**config.mk**
```make
export PLATFORM = asap7
export DESIGN_NAME = seq_counter
export DESIGN_NICKNAME = d
export VERILOG_FILES = /design/src/rtl/counter_pkg.sv /design/src/rtl/counter_next_state.sv /design/src/rtl/seq_counter.sv
export SDC_FILE = /design/constraint.sdc
export NUM_CORES = 1
export LEC_CHECK = 0
export BUFFER_PORTS_ARGS = -buffer_cell BUFx2_ASAP7_75t_R
export CAP_MARGIN = 25
export CORE_UTILIZATION = 53
export CORNER = TC
export CTS_CLUSTER_SIZE = 40
export DETAILED_ROUTE_END_ITERATION = 10
export GPL_TIMING_DRIVEN = 1
export PLACE_DENSITY = 0.79
export SYNTH_ARGS = -nofsm -noshare
export SYNTH_HDL_FRONTEND = slang
export SYNTH_SLANG_ARGS = --single-unit
export TNS_END_PERCENT = 30
```
**constraint.sdc**
```tcl
# times in ps, capacitances in fF
create_clock -name clk -period 280 [get_ports clk]
set_input_delay 56 -clock clk [delete_from_list [all_inputs] [get_ports clk]]
set_output_delay 56 -clock clk [all_outputs]
set_load 2 [all_outputs]
```
**src/rtl/counter_pkg.sv**
```systemverilog
// counter_pkg: shared definitions for the sequence counter datapath.
//   mode_e    - sequence select encoding carried on the 2-bit mode port
//   bin2gray  - binary to reflected Gray code (CODE_W bits, zero-extend narrower values)
//   gray2bin  - reflected Gray code to binary (CODE_W bits, zero-extend narrower values)
package counter_pkg;

    localparam int unsigned CODE_W = 32;

    typedef enum logic [1:0] {
        MODE_BIN_UP   = 2'b00,
        MODE_BIN_DOWN = 2'b01,
        MODE_GRAY     = 2'b10,
        MODE_JOHNSON  = 2'b11
    } mode_e;

    function automatic logic [CODE_W-1:0] bin2gray(input logic [CODE_W-1:0] bin);
        return bin ^ (bin >> 1);
    endfunction

    function automatic logic [CODE_W-1:0] gray2bin(input logic [CODE_W-1:0] gray);
        logic [CODE_W-1:0] bin;
        bin[CODE_W-1] = gray[CODE_W-1];
        for (int i = CODE_W - 2; i >= 0; i--) begin
            bin[i] = bin[i+1] ^ gray[i];
        end
        return bin;
    endfunction

endpackage

```
**src/rtl/counter_next_state.sv**
```systemverilog
// counter_next_state: combinational next-state and terminal-state decode.
//   count         in  WIDTH  current registered count
//   mode          in  2      sequence select (counter_pkg::mode_e)
//   next          out WIDTH  value the count takes on an enabled step
//   is_terminal   out 1      count matches the terminal pattern of the mode
//   johnson_legal out 1      count is a valid Johnson code (<= 1 adjacent-bit transition)
module counter_next_state
    import counter_pkg::*;
#(
    parameter int unsigned WIDTH   = 4,
    parameter int unsigned MODULUS = 2 ** WIDTH
) (
    input  logic [WIDTH-1:0] count,
    input  logic [1:0]       mode,
    output logic [WIDTH-1:0] next,
    output logic             is_terminal,
    output logic             johnson_legal
);

    // Binary compares are done one bit wider so MODULUS = 2**WIDTH is representable.
    localparam logic [WIDTH:0]   MOD_EXT      = (WIDTH + 1)'(MODULUS);
    localparam logic [WIDTH:0]   MOD_LAST_EXT = (WIDTH + 1)'(MODULUS - 1);
    localparam logic [WIDTH-1:0] MOD_LAST     = WIDTH'(MODULUS - 1);
    localparam logic [WIDTH-1:0] ONE          = WIDTH'(1);
    localparam logic [WIDTH-1:0] MSB_ONLY     = ONE << (WIDTH - 1);
    localparam logic [WIDTH-2:0] T_ONE        = (WIDTH - 1)'(1);

    logic [WIDTH:0]   count_ext;
    logic [WIDTH-2:0] transitions;
    logic [WIDTH-1:0] gray_bin;
    logic [WIDTH-1:0] gray_bin_inc;
    logic [WIDTH-1:0] gray_next;

    assign count_ext = {1'b0, count};

    // One bit per adjacent pair that differs; legal when at most one is set.
    assign transitions   = count[WIDTH-1:1] ^ count[WIDTH-2:0];
    assign johnson_legal = (transitions & (transitions - T_ONE)) == '0;

    // Increment in the binary domain truncated to WIDTH so the wrap is mod 2**WIDTH.
    assign gray_bin     = WIDTH'(gray2bin(CODE_W'(count)));
    assign gray_bin_inc = gray_bin + ONE;
    assign gray_next    = WIDTH'(bin2gray(CODE_W'(gray_bin_inc)));

    always_comb begin
        next        = count;
        is_terminal = 1'b0;
        unique case (mode_e'(mode))
            MODE_BIN_UP: begin
                next        = (count_ext >= MOD_LAST_EXT) ? '0 : count + ONE;
                is_terminal = (count == MOD_LAST);
            end
            MODE_BIN_DOWN: begin
                next        = (count == '0 || count_ext >= MOD_EXT) ? MOD_LAST : count - ONE;
                is_terminal = (count == '0);
            end
            MODE_GRAY: begin
                next        = gray_next;
                is_terminal = (count == MSB_ONLY);
            end
            MODE_JOHNSON: begin
                next        = johnson_legal ? {count[WIDTH-2:0], ~count[WIDTH-1]} : '0;
                is_terminal = (count == MSB_ONLY);
            end
        endcase
    end

endmodule

```
**src/rtl/seq_counter.sv**
```systemverilog
// seq_counter: parametrised, mode-selectable sequence counter.
//   clk         in  1      system clock, rising edge
//   reset       in  1      asynchronous active-high reset
//   en          in  1      advance one step per clock
//   mode        in  2      00 bin up, 01 bin down, 10 Gray up, 11 Johnson
//   load        in  1      synchronous parallel load (beats en)
//   load_value  in  WIDTH  value written by load
//   count       out WIDTH  registered current state
//   tc          out 1      combinational terminal-state flag
//   wrap        out 1      registered pulse after a terminal-to-start step
module seq_counter
    import counter_pkg::*;
#(
    parameter int unsigned      WIDTH       = 4,
    parameter logic [WIDTH-1:0] RESET_VALUE = WIDTH'(4'b1100),
    parameter int unsigned      MODULUS     = 2 ** WIDTH
) (
    input  logic             clk,
    input  logic             reset,
    input  logic             en,
    input  logic [1:0]       mode,
    input  logic             load,
    input  logic [WIDTH-1:0] load_value,
    output logic [WIDTH-1:0] count,
    output logic             tc,
    output logic             wrap
);

    logic [WIDTH-1:0] next;
    logic             is_terminal;
    logic             johnson_legal;

    counter_next_state #(
        .WIDTH   (WIDTH),
        .MODULUS (MODULUS)
    ) u_next_state (
        .count         (count),
        .mode          (mode),
        .next          (next),
        .is_terminal   (is_terminal),
        .johnson_legal (johnson_legal)
    );

    // A Johnson terminal only counts when the code is legal; illegal codes self-correct silently.
    assign tc = is_terminal & (johnson_legal | (mode_e'(mode) != MODE_JOHNSON));

    always_ff @(posedge clk or posedge reset) begin
        if (reset) begin
            count <= RESET_VALUE;
            wrap  <= 1'b0;
        end else if (load) begin
            count <= load_value;
            wrap  <= 1'b0;
        end else if (en) begin
            count <= next;
            wrap  <= tc;
        end else begin
            wrap  <= 1'b0;
        end
    end

endmodule

```
==> flow_metrics.tcl, run 1 <==
set metrics [dict create \
    outcome "complete, no violations" \
    synth_comb_area_leader "simple AND/OR/NAND/NOR gates" \
    io_buffer_count 15 \
    gp_congestion 0.501 \
    grt.m3_usage_pct 13.8 \
    power_mw 0.108 \
    io_pins 16 \
    synthSimpleGateAreaFrac_pct 29.4 \
    clock_latency_ps 38 \
    regArea_sq_um 1.90 \
    viasPerCell 6.09 \
    path_class "flop to output pin" \
    p_switching_mw 0.0403 \
    grt_pass1_vias 808 \
    arrival_ps 220 \
    fillCellCount 87 \
    whs_ps 23.8 \
    numCtsBuffers 3 \
    grt_busiest_layer "M2" \
    critPathMaxStageDelay_ps 70 \
    synth_xor_area_share_pct 7.23 \
    chipWidth_microns 6.14 \
    gr-total-overflow 0 \
    finalNetCount 120 \
    num_antenna_cells 0 \
    detail-route-antenna-nets 0 \
    drt_wl_total_microns 197 \
    final_cells 139 \
    maxCapViolations 0 \
    intPower_mw 0.0673 \
    setup_ws_ps 4.00 \
    period_needed_ps 276 \
    grt_util_m4_pct 2.72 \
    finalHoldViolCount 0 \
    slew_violations 0 \
    wl_per_cell_microns 1.42 \
    ys_ff_latch 5 \
    p_seq_share_pct 19.2 \
    period_share_pct 98.6 \
    firstDrtPassIters 2 \
    cts_max_path_buffers 2 \
    p_sw_share_pct 37.5 \
    cts.hold.buffers_added 0 \
    setup_viol 0 \
    crit_slowest_cell "DFFASRHQNx1" \
    end_kind "output pin" \
    drc 0 \
    ctsHtreeMaxLevel 1 \
    cp-start-kind "flop" \
    core_sq_um 16.6 \
    cts_root_buf "BUFx2" \
    finalSetupTns_ps 0 \
    grt_max_degree 14 \
    path_max_fanout 3 \
    critical_path_required_ps 224 \
    post-place-ws_ps 22.0 \
    comb_power_share_pct 58.2 \
    dp_hpwl_microns 146 \
    slew_headroom_pct 83.8 \
    grt_pass1_wl_microns 324 \
    clk_pin_slew_ps 15 \
    tightestPinTransition_ps 51.8 \
    timing.fmax_ghz 3.62 \
    synth_top_area_share_pct 20.9 \
    p_per_area_nw_per_um2 8840 \
    syn_inst 79 \
    clock-sinks 5 \
    drive_above_1_share_pct 48.6 \
    post-place-cells 127 \
    cts_tree "built" \
    rsz0062_at_grt "yes" \
    start_util_pct 54.6 \
    dieArea_sq_um 37.7 \
    cp_common_cell "OR3x1" \
    synth_top_area_cell "DFFASRHQNx1" \
    syn_area_per_cell_sq_um 0.115 \
    clkPwrFrac_pct 22.6 \
    initialDrtViolationCount 9 \
    irDropWorstVdd_uv 2130 \
    grt_usage_pct 7.46 \
    synth.area.top_cells "DFFASRHQNx1 21%, AND3x1 8.7%, AO221x1 6.4%" \
    synth-compound-area-share_pct 28.9 \
    multi_input_area_sq_um 5.95 \
    ys_warn_count 1 \
    vias 847 \
    use_m2_pct 14.7 \
    fin_area_sq_um 12.2 \
    ys_seq_area_share_pct 20.9 \
    leakage_nw 8.84 \
    rows 15 \
    area_growth_pct 34.2 \
    fin_util_pct 73.2 \
    hp-class "input pin to async pin" \
    die_h_microns 6.14 \
    ys_types 27 \
    path_cells "OR3x1 > OR3x1 > NAND2x1 > BUFx3" \
    syn-cell-area_sq_um 9.07 \
    synth_fa_ha_area_share_pct 0 \
    finClkSkew_ps 2.98 \
    placed_area_sq_um 11.0 \
]
-- worst paths after layout --
kind                                from  endpoint  slack, ps  depth (start not counted)
setup / recovery                count[1]        tc          4                          4
hold / removal                     reset  count[1]         24                          2
min in group clk           load_value[2]  count[2]         43                          2
hold reg to reg                 count[2]      wrap        108                          4
setup reg to reg                count[1]  count[2]         13                          7
max in group asynchronous          reset  count[2]        220                          2
-- cells in the final DEF (no fill, tap or decap), types with 2 or more instances in the layout --
cell / Yosys / routed
INVx2: 3 / 2
BUFx2: 2 / 18
OA21x2: 2 / 2
BUFx3: 2 / 12
AO221x1: 4 / 4
OR3x1: 4 / 4
BUFx6f: 2 / 2
OA211x2: 5 / 5
AO222x2: 2 / 2
NOR2x1: 6 / 6
INVx1: 7 / 7
XNOR2x2: 2 / 2
AND4x1: 2 / 2
AND2x2: 3 / 3
NAND2x1: 4 / 4
TIEHIx1: 1 / 5
AND3x1: 9 / 9
AO21x1: 6 / 6
DFFASRHQNx1: 5 / 5
-- routing by layer --
metal  up-vias  routed length [microns]  part of all wire, %
M1         336                        -                    -
M2         437                       66                   34
M3          60                       92                   47
M4          14                       21                   11
M5           0                       16                  8.1
M6           0                        0                    0
M7           -                        0                    0
-- power by group through the flow --
stage	Combinational (mW)	Clock [mW]	Sequential [mW]
after floorplan	0.0447	0	0.0220
after global placement	0.0520	0	0.0232
after detailed placement	0.0521	0	0.0233
after CTS	0.0592	0.0236	0.0206
after global routing	0.0652	0.0255	0.0208
final	0.0626	0.0243	0.0206
-- state kept, by name (all words and copies together) (netlist names) --
name and count:
count 4, wrap 1
-- cell usage after synthesis --
cell type and number:
AND2x2 3, AND3x1 9, AND4x1 2, AO21x1 6
AO221x1 4, AO222x2 2, AO22x2 1, AO32x1 1
BUFx2 2, BUFx3 2, BUFx6f 2, DFFASRHQNx1 5
INVx1 7, INVx2 3, INVx4 1, NAND2x1 4
NOR2x1 6, OA211x2 5, OA21x2 2, OAI21x1 1
OR2x2 1, OR3x1 4, OR4x1 1, TIEHIx1 1
XNOR2x1 1, XNOR2x2 2, XOR2x2 1
-- layout make-up --
class	instances	area share [%]
Tap cell	30	7.19
Sequential cell	5	15.6
Multi-Input combinational cell	56	48.9
Clock buffer	4	2.40
Timing Repair Buffer	28	19.4
Inverter	11	4.79
Tie cell	5	1.80
-- logic make-up after synthesis --
group / count (synthesis)
and+or+nand+nor: 30
AOI/OAI and AO/OA: 22
buffers and inverters: 17
DFF: 5
xor gates and xnor gates: 4
other: 1
-- worst max-delay path, delay by kind of cell, from the launching register on --
kind,cells,cell delay [ps]
buf+inv,1,21
simple gates,3,89
flops,1,70
-- repair_timing --
item / 4_1_cts / 5_1_grt
resized for setup: 2 / 3
pin swaps: 0 / 1
setup endpoints to repair: 1 / 1
cloned: 0 / 0
setup buffers: 5 / 3
No activity file was read; power rests on OpenSTA's default activity.
==> run 2: changes to the inputs <==
--- a/config.mk
+++ b/config.mk
@@ -5,14 +5,15 @@
 export SDC_FILE = /design/constraint.sdc
 export NUM_CORES = 1
 export LEC_CHECK = 0
+export ABC_AREA = 1
 export BUFFER_PORTS_ARGS = -buffer_cell BUFx2_ASAP7_75t_R
 export CAP_MARGIN = 25
-export CORE_UTILIZATION = 53
+export CORE_UTILIZATION = 55
 export CORNER = TC
 export CTS_CLUSTER_SIZE = 40
 export DETAILED_ROUTE_END_ITERATION = 10
 export GPL_TIMING_DRIVEN = 1
-export PLACE_DENSITY = 0.79
+export PLACE_DENSITY = 0.8
 export SYNTH_ARGS = -nofsm -noshare
 export SYNTH_HDL_FRONTEND = slang
 export SYNTH_SLANG_ARGS = --single-unit
==> flow_metrics.tcl, run 2 <==
set metrics [dict create \
    path_class "flop to output pin" \
    ys_seq_area_share_pct 17.4 \
    clock-sinks 5 \
    dp_hpwl_microns 174 \
    cts_tree "built" \
    numCtsBuffers 3 \
    crit_slowest_cell "DFFASRHQNx1" \
    drive_above_1_share_pct 40.3 \
    finalHoldViolCount 0 \
    finClkSkew_ps 2.44 \
    core_sq_um 19.1 \
    top_register "count" \
    finalNetCount 140 \
    ctsHtreeMaxLevel 1 \
    area_growth_pct 30.3 \
    detail-route-antenna-nets 0 \
    start_util_pct 57.1 \
    critPathMaxStageDelay_ps 66 \
    synth_xor_area_share_pct 1.47 \
    synth_fa_ha_area_share_pct 0 \
    m2_length_microns 67 \
    arrival_ps 228 \
    ys_ff_latch 5 \
    grt_usage_pct 7.19 \
    initialDrtViolationCount 13 \
    rows 16 \
    grt_pass1_vias 867 \
    ys_types 27 \
    syn_area_per_cell_sq_um 0.115 \
    tightestPinTransition_ps 52.0 \
    ys_warn_count 1 \
    reg_top3 "count: 4 flops, wrap: 1 flops" \
    clock_latency_ps 37 \
    cp-start-kind "flop" \
    p_per_area_nw_per_um2 8540 \
    dr_wl_m3_microns 120 \
    synthSimpleGateAreaFrac_pct 39.0 \
    drc 0 \
    cts_root_buf "BUFx2" \
    vias 911 \
    post-place-ws_ps 10.3 \
    async_flop_share_pct 100 \
    grt_pass1_wl_microns 365 \
    layout_commonest_cell "BUFx2" \
    die_h_microns 6.46 \
    rsz0062_at_grt "yes" \
    synth_top_area_cell "DFFASRHQNx1" \
    period_needed_ps 284 \
    final_cell_mix "18 x BUFx2, 15 x BUFx3, 13 x NAND2x1, 13 x OAI21x1, 11 x NOR2x1" \
    critical_path_required_ps 224 \
    dieArea_sq_um 41.7 \
    synth_comb_area_leader "simple AND/OR/NAND/NOR gates" \
    route.m4.wl_microns 29 \
    outcome "finished with violations" \
    ff2ff_path_depth 9 \
    largest_register_ff_count 4 \
    synth.area.top_cells "DFFASRHQNx1 17%, OAI21x1 14%, NAND2x1 10%" \
    path_cells "BUFx6f > INVx11 > NOR2x2 > AND2x2 > OR3x2 > BUFx3" \
    timing.fmax_ghz 3.52 \
    setup_viol 1 \
    grt_max_degree 10 \
    syn-cell-area_sq_um 10.9 \
    slew_headroom_pct 83.7 \
    r2r-start "count[1]" \
    syn_inst 95 \
    viasPerCell 5.66 \
    leakage_nw 10.8 \
    setup_ws_ps -3.84 \
    path_max_fanout 4 \
    reg2reg_to "count[2]" \
    slew_violations 0 \
    netlist_top_cells_count "13 x NAND2x1, 13 x OAI21x1, 11 x NOR2x1" \
    cts_max_path_buffers 2 \
    firstDrtPassIters 2 \
    num_antenna_cells 0 \
    end_kind "output pin" \
    hp-class "input pin to async pin" \
    drt_wl_total_microns 224 \
    gr-total-overflow 0 \
    synth_top_area_share_pct 17.4 \
    period_share_pct 101 \
    rrSetupSlack_ps 15 \
    irDropWorstVdd_uv 2630 \
    chipWidth_microns 6.46 \
    synth-compound-area-share_pct 27.8 \
    violations "setup timing" \
    maxCapViolations 0 \
    power_mw 0.121 \
    io_buffer_count 15 \
    wl_per_cell_microns 1.39 \
    dominantRegCellSynth "DFFASRHQNx1" \
    gp_congestion 0.501 \
    clk_pin_slew_ps 14 \
    fillCellCount 106 \
    io_pins 16 \
]
## run 2: cell types whose count changed after synthesis, sizes merged, moves of 4 or more
| cell | previous run | this run |
|---|---|---|
| AO221 | 4 | 0 |
| AOI21 | 0 | 6 |
| OAI21 | 1 | 13 |
| OA211 | 5 | 0 |
| AO21 | 6 | 2 |
| NOR2 | 6 | 12 |
| AND3 | 9 | 4 |
| NAND2 | 4 | 14 |
## run 2: routing by layer
metal / global-route usage (%) / vias up / part of all wire, %
M7: 0 / - / 0
M6: 0 / 0 / 0
M5: 2.80 / 0 / 3.1
M4: 3.13 / 7 / 13
M3: 15.8 / 64 / 54
M2: 13.1 / 472 / 30
M1: - / 368 / -
## run 2: cell families (layout without fill, tap and decap cells)
logic type / after synthesis / count (layout)
other cells: 1 / 5
flops: 5 / 5
xor+xnor: 1 / 1
buf+inv: 19 / 49
simple gates: 43 / 43
compound gates: 26 / 26
## run 2: worst max-delay path by stage
stage | slack, ps | from | cells after the start | end
global placement | 12 | count[2] | 5 | tc
CTS | 0.9 | count[2] | 6 | tc
global route | -9 | count[2] | 6 | tc
floorplan | 34 | count[1] | 5 | tc
detailed placement | 10 | count[2] | 5 | tc
finish | -4 | count[2] | 6 | tc
## run 2: repair_timing
action                                  CTS  global route
gates cloned                              0             0
endpoints found under the setup margin    1             1
hold endpoints to repair                  0             0
pin swaps                                 1             0
gates resized for setup                   1             0
hold buffers                              0             0
setup buffers                             9             0
## run 2: worst max-delay path: cells and delay by family (launching register included)
kind,cells,cell delay (ps)
DFF,1,66
and+or+nand+nor,3,66
buffers and inverters,3,57
## run 2: stage by stage
step	TNS [ps]	utilization (%)	area (sq um)	hold WS [ps]	instances
floorplan	0	-	11.1	46.7	99
global placement	0	68.4	13.1	65.2	148
detailed placement	0	68.4	13.1	65.7	148
CTS	0	74.4	14.2	26.7	161
global route	-8.59	74.4	14.2	25.3	161
finish	-3.84	74.4	14.2	25.8	161
## run 2: final cells by class
type	instances	area [sq um]	share of cell area, %
multi-input combinational	70	7.45	52.4
timing repair buffer	31	2.62	18.4
inverter	14	0.816	5.74
tap	32	0.933	6.56
clock buffer	4	0.292	2.05
tie	5	0.219	1.54
sequential	5	1.90	13.3
## run 2: where the power goes
group | leakage [nW] | switching [mW] | internal [mW]
combinational | 9.67 | 0.0447 | 0.0318
sequential | 0.836 | 0.00238 | 0.0189
clock | 0.273 | 0.00942 | 0.0143
total | 10.8 | 0.0565 | 0.0650
==> run 3: changes to the inputs <==
--- a/config.mk
+++ b/config.mk
@@ -8,12 +8,12 @@
 export ABC_AREA = 1
 export BUFFER_PORTS_ARGS = -buffer_cell BUFx2_ASAP7_75t_R
 export CAP_MARGIN = 25
-export CORE_UTILIZATION = 55
+export CORE_UTILIZATION = 56
 export CORNER = TC
 export CTS_CLUSTER_SIZE = 40
 export DETAILED_ROUTE_END_ITERATION = 10
 export GPL_TIMING_DRIVEN = 1
-export PLACE_DENSITY = 0.8
+export PLACE_DENSITY = 0.81
 export SYNTH_ARGS = -nofsm -noshare
 export SYNTH_HDL_FRONTEND = slang
 export SYNTH_SLANG_ARGS = --single-unit
==> constraint.sdc (replaced) <==
# times in ps, capacitances in fF
create_clock -name clk -period 340 [get_ports clk]
set_input_delay 68 -clock clk [delete_from_list [all_inputs] [get_ports clk]]
set_output_delay 68 -clock clk [all_outputs]
set_load 2 [all_outputs]
==> flow_metrics.tcl, run 3 (synthesized netlist as in run 2, its figures left out) <==
set metrics [dict create \
    outcome "complete, no violations" \
    cts_max_path_buffers 2 \
    dp_hpwl_microns 186 \
    timing.fmax_ghz 3.02 \
    gr-total-overflow 0 \
    die_h_microns 6.42 \
    core_sq_um 18.9 \
    arrival_ps 263 \
    p_seq_share_pct 20.8 \
    slew_headroom_pct 76.1 \
    finClkSkew_ps 2.48 \
    whs_ps 38.6 \
    drc 0 \
    p_per_area_nw_per_um2 7040 \
    p_sw_share_pct 48.9 \
    ctsHtreeMaxLevel 1 \
    finalNetCount 127 \
    start_util_pct 57.8 \
    clock_latency_ps 36 \
    firstDrtPassIters 2 \
    period_share_pct 97.3 \
    hp-class "input pin to async pin" \
    slew_violations 0 \
    dieArea_sq_um 41.2 \
    setup_viol 0 \
    irDropWorstVdd_uv 2490 \
    numCtsBuffers 3 \
    cts.hold.buffers_added 0 \
    critical_path_required_ps 272 \
    crit_slowest_cell "DFFASRHQNx1" \
    gp_congestion 0.479 \
    post-cts-setup-buffer-count 0 \
    rows 16 \
    detail-route-antenna-nets 0 \
    initialDrtViolationCount 23 \
    viasPerCell 5.70 \
    tightestPinTransition_ps 76.4 \
    comb_power_share_pct 58.0 \
    cts_tree "built" \
    vias 844 \
    layout_commonest_cell "BUFx2" \
    path_class "flop to output pin" \
    fin_area_sq_um 13.0 \
    reg_top3 "count: 4 flops, wrap: 1 flops" \
    clock-sinks 5 \
    end_kind "output pin" \
    grt_pass1_vias 839 \
    intPower_mw 0.0466 \
    final_cell_mix "19 x BUFx2, 13 x NAND2x1, 13 x OAI21x1, 11 x NOR2x1, 9 x INVx1" \
    finalHoldViolCount 0 \
    area_growth_pct 18.7 \
    cts_root_buf "BUFx2" \
    largest_register_ff_count 4 \
    placed_area_sq_um 12.7 \
    grt_usage_pct 6.64 \
    io_pins 16 \
    wl_per_cell_microns 1.41 \
    drive_above_1_share_pct 33.6 \
    clk_pin_slew_ps 14 \
    clkPwrFrac_pct 21.3 \
    path_max_fanout 7 \
    post_cts_resized 0 \
    io_buffer_count 15 \
    leakage_nw 8.86 \
    cp-start-kind "flop" \
    top_register "count" \
    chipWidth_microns 6.42 \
    maxCapViolations 0 \
    path_cells "BUFx3 > NOR2x1 > AND4x1 > OR3x2 > BUFx2" \
    period_needed_ps 331 \
    p_switching_mw 0.0447 \
    grt_pass1_wl_microns 352 \
    grt_max_degree 10 \
    drt_wl_total_microns 208 \
    num_antenna_cells 0 \
    critPathMaxStageDelay_ps 69 \
    power_mw 0.0913 \
    rsz0062_at_grt "no" \
    finalSetupTns_ps 0 \
]
-- run 3: worst paths after layout --
path,start,endpoint,slack (ps),cells past startpoint
setup / recovery,count[0],tc,9,5
hold / removal,reset,count[0],39,2
setup reg to reg,count[2],count[2],72,7
hold reg to reg,count[2],count[2],102,3
max in group asynchronous,reset,count[3],267,2
min in group clk,load_value[2],count[2],54,3
-- run 3: critical path: cells and delay by family (launching register included) --
kind                   cells  cell delay (ps)
AND/OR/NAND/NOR            3               98
flip-flops                 1               69
buffers and inverters      2               57
-- run 3: routing by layer --
metal / vias to the layer above / GRT usage [%] / wire, microns
M7: - / 0 / 0
M6: 0 / 0 / 0
M5: 0 / 1.55 / 4
M4: 5 / 2.42 / 22
M3: 52 / 15.1 / 113
M2: 445 / 12.9 / 69
M1: 342 / - / -
-- run 3: stage by stage --
step	util (%)	worst slack, ps	cells
finish	68.6	9.14	148
detailed placement	67.1	53.2	144
CTS	68.6	11.1	148
floorplan	-	81.7	99
global placement	67.1	54.9	144
global route	68.6	3.55	148
-- run 3: power by group through the flow --
stage                     Clock, mW  Sequential [mW]  Combinational (mW)
after detailed placement          0           0.0192              0.0530
after CTS                    0.0193           0.0190              0.0531
after global routing         0.0203           0.0191              0.0553
final                        0.0194           0.0190              0.0529
after global placement            0           0.0192              0.0522
after floorplan                   0           0.0175              0.0487
-- run 3: final cells by class --
type | count | area [sq um]
inverter | 14 | 0.816
sequential | 5 | 1.90
tie | 5 | 0.219
timing repair buffer | 18 | 1.36
tap | 32 | 0.933
fill | 110 | 5.93
multi-input combinational | 70 | 7.45
clock buffer | 4 | 0.292
